`config.mk`:
```
export PLATFORM = asap7
export DESIGN_NAME = param_sync_fifo_flat
export DESIGN_NICKNAME = d
export VERILOG_FILES = /design/src/rtl/param_sync_fifo_if.sv /design/src/rtl/param_sync_fifo.sv /design/src/flat_wrapper.sv
export SDC_FILE = /design/constraint.sdc
export NUM_CORES = 1
export LEC_CHECK = 0
export BUFFER_PORTS_ARGS = -buffer_cell BUFx2_ASAP7_75t_R
export CAP_MARGIN = 30
export CORE_UTILIZATION = 50
export CORNER = WC
export CTS_CLUSTER_DIAMETER = 30
export DETAILED_ROUTE_END_ITERATION = 7
export GPL_TIMING_DRIVEN = 0
export PLACE_DENSITY = 0.69
export SKIP_LAST_GASP = 1
export SYNTH_ARGS = -nofsm -noshare
export SYNTH_HDL_FRONTEND = slang
export SYNTH_SLANG_ARGS = --single-unit
```
`constraint.sdc`:
```
# times in ps, capacitances in fF
create_clock -name clk -period 1050 [get_ports clk]
set_input_delay 157.5 -clock clk [delete_from_list [all_inputs] [get_ports clk]]
set_output_delay 157.5 -clock clk [all_outputs]
set_load 5 [all_outputs]
```
`src/rtl/param_sync_fifo_if.sv`:
```
// Handshake bundle for param_sync_fifo.
// master = producer/consumer side, slave = FIFO side.
interface param_sync_fifo_if #(
  parameter int DATA_WIDTH = 8,
  parameter int DEPTH      = 16
);
  localparam int CW = $clog2(DEPTH) + 1;

  logic                  flush;
  logic                  write_en;
  logic [DATA_WIDTH-1:0] data_in;
  logic                  read_en;
  logic [DATA_WIDTH-1:0] data_out;
  logic                  valid;
  logic                  full;
  logic                  empty;
  logic                  almost_full;
  logic                  almost_empty;
  logic [CW-1:0]         count;
  logic                  over_flow;
  logic                  under_flow;

  modport master (
    output flush, write_en, data_in, read_en,
    input  data_out, valid, full, empty,
    input  almost_full, almost_empty, count,
    input  over_flow, under_flow
  );

  modport slave (
    input  flush, write_en, data_in, read_en,
    output data_out, valid, full, empty,
    output almost_full, almost_empty, count,
    output over_flow, under_flow
  );
endinterface

```
`src/rtl/param_sync_fifo.sv`:
```
// Single-clock FIFO with fill count, flush, error pulses
// and selectable registered / fall-through read port.
module param_sync_fifo #(
  parameter int DATA_WIDTH = 8,
  parameter int DEPTH      = 16,
  parameter int AF_LEVEL   = DEPTH - 2,
  parameter int AE_LEVEL   = 2,
  parameter int FWFT       = 0
) (
  input logic              clk,
  input logic              reset,
  param_sync_fifo_if.slave bus
);
  localparam int AW = $clog2(DEPTH);
  localparam int CW = AW + 1;

  logic [DATA_WIDTH-1:0] mem [DEPTH];

  logic [AW-1:0]         wr_ptr_q, wr_ptr_d;
  logic [AW-1:0]         rd_ptr_q, rd_ptr_d;
  logic [CW-1:0]         count_q, count_d;
  logic [DATA_WIDTH-1:0] dout_q, dout_d;
  logic                  valid_q, valid_d;
  logic                  ovf_q, ovf_d;
  logic                  udf_q, udf_d;
  logic                  full, empty;
  logic                  rd_acc, wr_acc;

  assign full  = (count_q == CW'(DEPTH));
  assign empty = (count_q == '0);

  // Accept/reject decisions and next-state; flush overrides all.
  always_comb begin
    rd_acc   = !bus.flush && bus.read_en && !empty;
    wr_acc   = !bus.flush && bus.write_en
             && (!full || rd_acc);
    ovf_d    = !bus.flush && bus.write_en
             && full && !rd_acc;
    udf_d    = !bus.flush && bus.read_en && empty;
    wr_ptr_d = wr_ptr_q;
    rd_ptr_d = rd_ptr_q;
    count_d  = count_q;
    dout_d   = dout_q;
    valid_d  = 1'b0;
    if (wr_acc) wr_ptr_d = wr_ptr_q + AW'(1);
    if (rd_acc) rd_ptr_d = rd_ptr_q + AW'(1);
    unique case ({wr_acc, rd_acc})
      2'b10:   count_d = count_q + CW'(1);
      2'b01:   count_d = count_q - CW'(1);
      default: count_d = count_q;
    endcase
    // FWFT remembers the presented word so it can hold once drained.
    if (FWFT != 0) begin
      if (!empty) dout_d = mem[rd_ptr_q];
    end else if (rd_acc) begin
      dout_d  = mem[rd_ptr_q];
      valid_d = 1'b1;
    end
    if (bus.flush) begin
      wr_ptr_d = '0;
      rd_ptr_d = '0;
      count_d  = '0;
    end
  end

  // Control and output registers.
  always_ff @(posedge clk or negedge reset) begin
    if (!reset) begin
      wr_ptr_q <= '0;
      rd_ptr_q <= '0;
      count_q  <= '0;
      dout_q   <= '0;
      valid_q  <= 1'b0;
      ovf_q    <= 1'b0;
      udf_q    <= 1'b0;
    end else begin
      wr_ptr_q <= wr_ptr_d;
      rd_ptr_q <= rd_ptr_d;
      count_q  <= count_d;
      dout_q   <= dout_d;
      valid_q  <= valid_d;
      ovf_q    <= ovf_d;
      udf_q    <= udf_d;
    end
  end

  // Storage array; contents survive reset.
  always_ff @(posedge clk) begin
    if (wr_acc) mem[wr_ptr_q] <= bus.data_in;
  end

  assign bus.data_out     = (FWFT != 0 && !empty)
                          ? mem[rd_ptr_q] : dout_q;
  assign bus.valid        = (FWFT != 0) ? !empty : valid_q;
  assign bus.full         = full;
  assign bus.empty        = empty;
  assign bus.almost_full  = (count_q >= CW'(AF_LEVEL));
  assign bus.almost_empty = (count_q <= CW'(AE_LEVEL));
  assign bus.count        = count_q;
  assign bus.over_flow    = ovf_q;
  assign bus.under_flow   = udf_q;
endmodule

```
`src/flat_wrapper.sv`:
```
// flat-port wrapper written by rule: the top's interface ports become plain ports
module param_sync_fifo_flat 
#(
  parameter int DATA_WIDTH = 8,
  parameter int DEPTH      = 16,
  parameter int AF_LEVEL   = DEPTH - 2,
  parameter int AE_LEVEL   = 2,
  parameter int FWFT       = 0
)
  (clk, reset, bus_flush, bus_write_en, bus_data_in, bus_read_en, bus_data_out, bus_valid, bus_full, bus_empty, bus_almost_full, bus_almost_empty, bus_count, bus_over_flow, bus_under_flow);
  param_sync_fifo_if #(.DATA_WIDTH(DATA_WIDTH), .DEPTH(DEPTH)) bus_i ();
  input logic clk;
  input logic reset;
  input wire logic [$bits(bus_i.flush)-1:0] bus_flush;
  input wire logic [$bits(bus_i.write_en)-1:0] bus_write_en;
  input wire logic [$bits(bus_i.data_in)-1:0] bus_data_in;
  input wire logic [$bits(bus_i.read_en)-1:0] bus_read_en;
  output wire logic [$bits(bus_i.data_out)-1:0] bus_data_out;
  output wire logic [$bits(bus_i.valid)-1:0] bus_valid;
  output wire logic [$bits(bus_i.full)-1:0] bus_full;
  output wire logic [$bits(bus_i.empty)-1:0] bus_empty;
  output wire logic [$bits(bus_i.almost_full)-1:0] bus_almost_full;
  output wire logic [$bits(bus_i.almost_empty)-1:0] bus_almost_empty;
  output wire logic [$bits(bus_i.count)-1:0] bus_count;
  output wire logic [$bits(bus_i.over_flow)-1:0] bus_over_flow;
  output wire logic [$bits(bus_i.under_flow)-1:0] bus_under_flow;
  assign bus_i.flush = bus_flush;
  assign bus_i.write_en = bus_write_en;
  assign bus_i.data_in = bus_data_in;
  assign bus_i.read_en = bus_read_en;
  assign bus_data_out = bus_i.data_out;
  assign bus_valid = bus_i.valid;
  assign bus_full = bus_i.full;
  assign bus_empty = bus_i.empty;
  assign bus_almost_full = bus_i.almost_full;
  assign bus_almost_empty = bus_i.almost_empty;
  assign bus_count = bus_i.count;
  assign bus_over_flow = bus_i.over_flow;
  assign bus_under_flow = bus_i.under_flow;
  param_sync_fifo #(.DATA_WIDTH(DATA_WIDTH), .DEPTH(DEPTH), .AF_LEVEL(AF_LEVEL), .AE_LEVEL(AE_LEVEL), .FWFT(FWFT)) u_core (.clk(clk), .reset(reset), .bus(bus_i));
endmodule
```
==> results of run 1 <==
metal layers:
metal | up-vias | global-route usage [%] | share of wire [%]
M1 | 2751 | - | -
M2 | 4084 | 26.3 | 38
M3 | 503 | 22.4 | 49
M4 | 43 | 3.21 | 12
M5 | 0 | 1.81 | 1.2
M6 | 0 | 0 | 0
M7 | - | 0 | 0
cells by family after synthesis:
kind of cell             Yosys count
AND/OR/NAND/NOR                  265
AO/OA/AOI/OAI                    245
flip-flops                       152
buffers and inverters            106
XOR/XNOR                           4
adder cells (fa/ha/maj)            2
other                              1
stage by stage:
| step | setup WS (ps) | power (mW) |
|---|---|---|
| 2_1_floorplan | 424 | 0.293 |
| 3_3_place_gp | 384 | 0.320 |
| 3_5_place_dp | 375 | 0.321 |
| 4_1_cts | 392 | 0.467 |
| 5_1_grt | 372 | 0.478 |
| 6_report | 394 | 0.466 |
worst min path at each step:
stage                                      from  slack (ps)  cells past startpoint                               to
finish                              bus_read_en          60                      2  u_core.bus.under_flow$_DFF_PN0_
global route                        bus_read_en          54                      2  u_core.bus.under_flow$_DFF_PN0_
CTS                                 bus_read_en          58                      2  u_core.bus.under_flow$_DFF_PN0_
detailed placement  u_core.mem[14][2]$_DFFE_PP_          96                      2      u_core.mem[14][2]$_DFFE_PP_
global placement    u_core.mem[14][6]$_DFFE_PP_          95                      2      u_core.mem[14][6]$_DFFE_PP_
floorplan           u_core.mem[12][5]$_DFFE_PP_          93                      2      u_core.mem[12][5]$_DFFE_PP_
cells in the mapped netlist (2+ instances only):
cell / instances / area (um^2)
NOR3x1: 2 / 0.321
BUFx4f: 4 / 0.467
DFFHQNx1: 128 / 37.3
NAND2x1: 134 / 11.7
BUFx2: 35 / 2.55
BUFx6f: 7 / 1.02
NAND3x1: 2 / 0.321
INVx1: 35 / 1.53
OR4x1: 16 / 1.63
AND2x2: 73 / 6.39
OA21x2: 129 / 13.2
BUFx3: 23 / 2.01
AO22x1: 2 / 0.262
AO21x1: 68 / 5.95
AOI21x1: 2 / 0.233
AO221x1: 29 / 4.23
OA31x2: 2 / 0.437
OR3x1: 17 / 1.49
FAx1: 2 / 0.408
OA211x2: 3 / 0.350
AND3x1: 6 / 0.525
OA222x2: 7 / 1.22
DFFASRHQNx1: 24 / 9.10
XNOR2x2: 3 / 0.481
NOR2x1: 5 / 0.437
OR2x2: 3 / 0.262
OAI21x1: 2 / 0.233
cell type report:
type / count / area share (%)
clock buffer: 27 / 5.02
clock inverter: 4 / 0.333
sequential: 152 / 39.3
buffer: 69 / 5.12
tap: 106 / 2.62
multi-input combinational: 516 / 43.3
tie: 24 / 0.889
inverter: 37 / 1.42
timing repair buffer: 32 / 1.97
power breakdown:
group	switching [mW]	internal, mW
combinational	0.0715	0.0666
sequential	0.0154	0.163
clock	0.0531	0.0949
sequential cells by signal, summed over array words and instances, names as in the netlist:
signal,flops
u_core.bus.data_out,8
u_core.bus.under_flow,1
u_core.bus.count,5
u_core.wr_ptr_q,4
u_core.mem,128
u_core.bus.valid,1
u_core.bus.over_flow,1
u_core.rd_ptr_q,4
critical path, cell delays in order (launching register included):
cell and delay (ps):
DFFASRHQNx1 126, AND4x2 61, NAND2x2 28, INVx4 21
OR4x1 59, BUFx2 40, FAx1 68, FAx1 61
OR5x1 88, NAND3x1 32, AND3x2 44
==> flow_summary.toml, run 1 <==
[logic_synthesis]
synth-compound-area-share_pct = 24.9
synth_area_um2 = 105
synthAdderAreaFrac_pct = 0.387
synth-simple-area-share_pct = 22.7
ys.flop_type = "DFFHQNx1"
synth.avg_cell_area_um2 = 0.136
synth_comb_area_leader = "compound AO/OA/AOI/OAI gates"
async_flop_share_pct = 15.8
seq_area_frac_synth_pct = 44.1
netlist_instances = 775
yosys.area_share.xor_xnor_pct = 0.609
synth-seq-cells = 152
synth.yosys.warnings = 1
ys_types = 39

[grt]
grt_pass1_vias = 6684
grt_util_all_layers_pct = 11.1
grt_pass1_wl_um = 3680
grt_max_degree = 25
gr-total-overflow = 0

[timing]
grt_setup_unrepaired = "false"
min_period_over_period_pct = 62.5
timing.final.hold_violations = 0
min_period_ps = 656
drv_slew = 0
skew_ps = 9.13
worst_pin_slew_ps = 171
timing.hold.ws_ps = 59.8
finalSetupViolations = 0
slew-limit-headroom_pct = 46.6
tns_ps = 0
max_freq_mhz = 1520

[placed_design]
dpl_cell_area_um2 = 112
io_buffers = 32
dpl.hpwl_um = 1750
place_inst = 936
place_congestion = 0.611

[worst_setup_path]
reg2reg_from = "u_core.bus.count[3]$_DFFE_PN0P_"
worstReg2RegEnd = "u_core.bus.count[3]$_DFFE_PN0P_"
worstSetupStartpoint = "u_core.bus.count[3]$_DFFE_PN0P_"
cp-start-kind = "register"
endpoint_kind = "register"
reg2reg_depth = 10
path_max_fanout = 7
crit_type = "reg -> reg"
regToRegSetupSlack_ps = 394
arrival_ps = 756
cp.required_ps = 1149
endpoint = "u_core.bus.count[3]$_DFFE_PN0P_"

[die]
initial_core_util_pct = 50.9
dieArea_um2 = 273
fp.dieW_um = 16.5
fp-row-count = 53
core_um2 = 207
io-pin-count = 33
die_h_um = 16.5

[clocking]
cts_setup_buffers = 0
cts_tree = "done"
cts_max_level = 4
cts-root-to-sink-buffers = 2
cts.sinks = 152
cts_buffers = 17
clk_pin_slew_worst_paths_ps = 23
cts_resized = 0
clk_latency_ps = 127
cts_root_buffer = "BUFx4"
holdBufCountCts = 0

[detailed_routing]
vias_per_cell = 7.63
first_iter_violations = 184
ant_nets = 0
first_pass_iters = 6
wl_m4_um = 285
remaining_drc_errors = 0
dr_wl_m3_um = 1190
routed_wl_um = 2410
wl_per_cell_um = 2.49
via_count = 7381
wl_m2_um = 904

[cells_and_area]
final_cells = 967
fin_util_pct = 57.0
final_cell_mix = "NAND2x1 (134), OA21x2 (129), DFFHQNx1 (128)"
fill_cells = 1083
nets = 864
final_common_cell = "NAND2x1"
multi_input_area_um2 = 51.2
area_growth_pct = 12.1
register_area_um2 = 46.4
diodes = 0
finish.instance_area_um2 = 118
drive_gt1_share_pct = 41.7

[pwr]
ir_drop_uv = 1210
power_leakage_nw = 1500
pwr_density_cell_nw_per_um2 = 3950

[hold_path]
hp-class = "in -> reg"

[job]
max_cap_viol_count = 0

[outcome]
status = "completed"
Note: power is estimated with default switching activity, not from simulation.
==> run 2: changes to the inputs <==
Settings changed: ABC_AREA set to 1, PLACE_DENSITY 0.69 to 0.71.
Clock period 1050 ps to 590 ps, I/O delays scaled along.
==> flow_summary.toml, run 2 <==
[worst_setup_path]
endpoint_kind = "register"
reg2reg_from = "u_core.bus.count[0]$_DFFE_PN0P_"
regToRegSetupSlack_ps = 22
arrival_ps = 664
crit_type = "reg -> reg"
reg2reg_depth = 9
path_max_fanout = 5
path_buf_inv = 1
slowest_stage = "DFFASRHQNx1"
slowest_delay_ps = 135
cp-start-kind = "register"
worstReg2RegEnd = "u_core.bus.count[3]$_DFFE_PN0P_"
worstPathCellList = "NAND2x2 > OAI21x1 > NOR2x2 > INVx1 > FAx1 > FAx1 > XNOR2x2 > XOR2x2 > OAI21x1"
cp.required_ps = 686
critPathTopFamily = "flip-flops"

[logic_synthesis]
netlist_instances = 867
yosysTopAreaCell = "DFFHQNx1"
ys_top_cells_by_count = "OAI21x1 (198), DFFHQNx1 (128), AO21x1 (117), INVx1 (96), NAND2x1 (74)"
ys_types = 30
seq_area_frac_synth_pct = 40.1
synth-seq-cells = 152
synth.yosys.warnings = 1
async_flop_share_pct = 15.8
synthTopCellsByArea = "DFFHQNx1 (32%), OAI21x1 (20%), AO21x1 (8.8%)"
yosysMostFrequentCell = "OAI21x1"
synth_top_cell_area_share_pct = 32.3
synth_area_um2 = 116
synth.avg_cell_area_um2 = 0.133
ys.flop_type = "DFFHQNx1"

[timing]
worst_pin_slew_ps = 173
skew_ps = 8.07
timing.final.hold_violations = 0
drv_slew = 0
max_freq_mhz = 1760
min_period_ps = 568
slew-limit-headroom_pct = 46.0
finalSetupViolations = 0
tns_ps = 0
min_period_over_period_pct = 96.2
grt_setup_unrepaired = "false"

[clocking]
cts_root_buffer = "BUFx4"
clk_pin_slew_worst_paths_ps = 24
cts_max_level = 4
cts_tree = "done"
cts_buffers = 17
cts-root-to-sink-buffers = 2
cts_resized = 0
clk_latency_ps = 126
cts.sinks = 152

[cells_and_area]
finish.instance_area_um2 = 128
nets = 949
fin_util_pct = 55.8
area_growth_pct = 10.6
final_cell_mix = "OAI21x1 (198), DFFHQNx1 (128), AO21x1 (117)"
regMostFlops = "u_core.mem"
drive_gt1_share_pct = 21.2
final_common_cell = "OAI21x1"
diodes = 0
largest_register_ffs = 128

[grt]
grt_pass1_vias = 6733
grt_pass1_wl_um = 3650
gr-total-overflow = 0
grt_util_all_layers_pct = 9.86
grt_max_degree = 25

[detailed_routing]
ant_nets = 0
via_count = 7486
vias_per_cell = 7.08
first_pass_iters = 3
remaining_drc_errors = 0
wl_per_cell_um = 2.23
first_iter_violations = 147
routed_wl_um = 2360

[pwr]
power_leakage_nw = 1600
ir_drop_uv = 2200
pwr_density_cell_nw_per_um2 = 6230

[die]
core_um2 = 229
initial_core_util_pct = 50.4
fp-row-count = 56
fp.dieW_um = 17.2
io-pin-count = 33
dieArea_um2 = 296
die_h_um = 17.2

[hold_path]
hp-class = "in -> async"

[placed_design]
dpl.hpwl_um = 1740
place_congestion = 0.599
io_buffers = 23
dpl_cell_area_um2 = 122

[outcome]
status = "completed"

[job]
max_cap_viol_count = 0
-- run 2: cell count changes in the layout (fill, tap and decap cells not counted), moves of 14 or more --
cell	delta
OAI21x1	+196
OA21x2	-111
INVx1	+61
NAND2x1	-60
AND2x2	-53
AO21x1	+49
AOI21x1	+36
AO221x1	-29
NAND2x2	+19
BUFx3	-17
OR4x1	-15
OR3x1	-14
-- run 2: metal layers --
layer  up-vias  wire (um)  global-route usage [%]
M1        2955          -                       -
M2        4161        969                    24.4
M3         320       1160                    19.4
M4          46        170                    1.86
M5           2         53                    2.46
M6           2          0                       0
M7           -          3                   0.133
-- run 2: timing repair --
action / CTS / global route
hold buffers: 2 / 0
setup buffers: 0 / 0
endpoints found under the hold margin: 25 / 0
-- run 2: through the flow --
stage          power, mW  setup WS [ps]  hold WS (ps)  cells
4_1_cts            0.800           20.6          12.9   1058
6_report           0.798           22.5          13.3   1058
2_1_floorplan      0.505           49.3          60.3    890
3_5_place_dp       0.546           19.0          75.2   1025
5_1_grt            0.819           1.90          12.1   1058
3_3_place_gp       0.544           20.4          74.4   1025
-- run 2: area by class of cell --
cell class	instances	area (um^2)
well taps	112	3.27
repair buffers	25	1.82
fillers	1205	101
tie cells	24	1.05
clock inverters	5	0.452
flip-flops and latches	152	46.4
multi-input cells	552	59.4
plain buffers	63	5.45
inverters	99	4.37
clock buffers	26	5.74
-- run 2: worst register-to-register path: cells and delay by family (launching register included) --
kind	cells	stage delay (ps)
buffers and inverters	1	32
AO/OA/AOI/OAI	2	61
XOR/XNOR	2	96
AND/OR/NAND/NOR	2	103
adder cells (fa/ha/maj)	2	112
flip-flops	1	135
-- run 2: worst max path at each step --
stage | cells after the start | from | to | slack [ps]
global placement | 9 | u_core.bus.count[0]$_DFFE_PN0P_ | u_core.bus.count[3]$_DFFE_PN0P_ | 20
finish | 9 | u_core.bus.count[0]$_DFFE_PN0P_ | u_core.bus.count[3]$_DFFE_PN0P_ | 22
floorplan | 9 | u_core.bus.count[0]$_DFFE_PN0P_ | u_core.bus.count[3]$_DFFE_PN0P_ | 49
global route | 9 | u_core.bus.count[0]$_DFFE_PN0P_ | u_core.bus.count[3]$_DFFE_PN0P_ | 2
detailed placement | 9 | u_core.bus.count[0]$_DFFE_PN0P_ | u_core.bus.count[3]$_DFFE_PN0P_ | 19
CTS | 9 | u_core.bus.count[0]$_DFFE_PN0P_ | u_core.bus.count[3]$_DFFE_PN0P_ | 21
-- run 2: cells by family (layout without fill, tap and decap cells) --
logic type / Yosys count / in the layout / synth area share [%]
and+or+nand+nor: 172 / 172 / 15.8
AOI/OAI and AO/OA: 374 / 374 / 34.6
DFF: 152 / 152 / 40.1
xor gates and xnor gates: 4 / 4 / 0.555
adders and majority gates: 2 / 2 / 0.353
other: 1 / 24 / 0.0378
buffers and inverters: 162 / 218 / 8.49
-- run 2: power breakdown --
part | switching (mW) | internal [mW] | leakage [nW]
Sequential | 0.0265 | 0.295 | 427
Combinational | 0.125 | 0.0891 | 1040
Clock | 0.0957 | 0.164 | 127
==> run 3: changes to the inputs <==
Settings changed: ABC_AREA 1 to unset.
==> flow_summary.toml, run 3 (synthesis results as in run 1) <==
[outcome]
status = "completed"

[detailed_routing]
ant_nets = 0
first_iter_violations = 200
first_pass_iters = 4
remaining_drc_errors = 0
routed_wl_um = 2360
wl_m4_um = 278
wl_per_cell_um = 2.41
wl_m2_um = 894
via_count = 7324
dr_wl_m3_um = 1140
vias_per_cell = 7.49

[cells_and_area]
final_cell_mix = "NAND2x1 (134), OA21x2 (129), DFFHQNx1 (128)"
diodes = 0
largest_register_ffs = 128
regMostFlops = "u_core.mem"
drive_gt1_share_pct = 42.4
nets = 874
fill_cells = 1059
multi_input_area_um2 = 51.2
register_area_um2 = 46.4
area_growth_pct = 12.4
finish.instance_area_um2 = 118
final_common_cell = "NAND2x1"

[clocking]
cts-root-to-sink-buffers = 2
cts_max_level = 4
cts_buffers = 17
cts_resized = 0
cts_tree = "done"
clk_latency_ps = 130
clk_pin_slew_worst_paths_ps = 24
cts_root_buffer = "BUFx4"
cts.sinks = 152

[worst_setup_path]
slowest_stage = "DFFASRHQNx1"
regToRegSetupSlack_ps = 17
cp.required_ps = 686
endpoint_kind = "register"
cp-start-kind = "register"
slowest_delay_ps = 98
path_max_fanout = 5
worstPathCellList = "AND4x2 > NAND2x2 > INVx4 > OR4x1 > FAx1 > FAx1 > OR5x1 > NAND3x1 > AND3x2"
arrival_ps = 670
crit_type = "reg -> reg"
crit_top_cell = "FAx1"

[pwr]
report.power.total_uw = 819
ir_drop_uv = 2170
power_leakage_nw = 1500
pwr_density_cell_nw_per_um2 = 6920

[timing]
finalSetupViolations = 0
slew-limit-headroom_pct = 45.9
worst_pin_slew_ps = 173
grt_setup_unrepaired = "false"
timing.final.hold_violations = 0
max_freq_mhz = 1740
min_period_ps = 573
skew_ps = 13.1
drv_slew = 0
min_period_over_period_pct = 97.2

[job]
max_cap_viol_count = 0

[grt]
gr-total-overflow = 0
grt_max_degree = 25
grt_pass1_vias = 6720
grt_pass1_wl_um = 3620
grt_util_all_layers_pct = 10.8

[die]
core_um2 = 207
die_h_um = 16.5
io-pin-count = 33
fp.dieW_um = 16.5
dieArea_um2 = 273
fp-row-count = 53
initial_core_util_pct = 50.9

[placed_design]
place_congestion = 0.613
dpl_cell_area_um2 = 112
dpl.hpwl_um = 1720
io_buffers = 32

[hold_path]
hp-class = "in -> async"
run 3: per-layer routing:
| metal | GRT usage [%] | share of wire [%] |
|---|---|---|
| M2 | 26.1 | 38 |
| M5 | 2.11 | 1.7 |
| M7 | 0 | 0 |
| M6 | 0 | 0 |
| M4 | 2.74 | 12 |
| M3 | 21.8 | 48 |
run 3: cell type report:
type,count,share of cell area (%)
buffer,68,5.05
clock buffer,25,4.52
clock inverter,7,0.480
inverter,37,1.42
multi-input combinational,516,43.2
sequential,152,39.2
tap,106,2.61
tie,24,0.886
timing repair buffer,43,2.65
run 3: worst max-delay path: cells and delay by family, from the launching register on:
family                     cells  cell delay (ps)
DFF                            1               98
and+or+nand+nor                6              303
buffers and inverters          1               19
adders and majority gates      2              118
run 3: where the power goes:
| group | total (mW) | switching, mW | leakage [nW] | internal [mW] |
|---|---|---|---|---|
| clock network | 0.248 | 0.0941 | 120 | 0.154 |
| logic | 0.255 | 0.132 | 905 | 0.122 |
| registers | 0.316 | 0.0256 | 476 | 0.290 |
run 3: per-stage QoR:
step	hold WS, ps	util [%]	setup WS [ps]	setup TNS (ps)	instances
final	12.3	57.2	16.6	0	978
after global routing	9.92	57.2	5.28	0	978
after CTS	13.3	57.2	2.93	0	978
after detailed placement	95.4	54.0	-65.5	-71.5	936
after global placement	95.5	54.0	-58.5	-61.1	936
after floorplan	60.3	-	-35.9	-35.9	798
run 3: repair_timing:
item                       CTS  global route
setup endpoints to repair    3             1
cloned                       0             0
hold endpoints to repair    26             0
hold buffers                 3             0
pin swaps                    5             2
setup buffers                8             0
run 3: worst paths after layout:
| kind | to | cells after the start | startpoint |
|---|---|---|---|
| setup / recovery | u_core.bus.count[3]$_DFFE_PN0P_ | 9 | u_core.bus.count[1]$_DFFE_PN0P_ |
| hold reg to reg | u_core.mem[14][0]$_DFFE_PP_ | 2 | u_core.mem[14][0]$_DFFE_PP_ |
| min in group clk | u_core.bus.under_flow$_DFF_PN0_ | 3 | bus_read_en |
| max in group asynchronous | u_core.rd_ptr_q[3]$_DFFE_PN0P_ | 2 | reset |
| setup reg to reg | u_core.bus.count[3]$_DFFE_PN0P_ | 9 | u_core.bus.count[1]$_DFFE_PN0P_ |
| hold / removal | u_core.bus.count[2]$_DFFE_PN0P_ | 2 | reset |
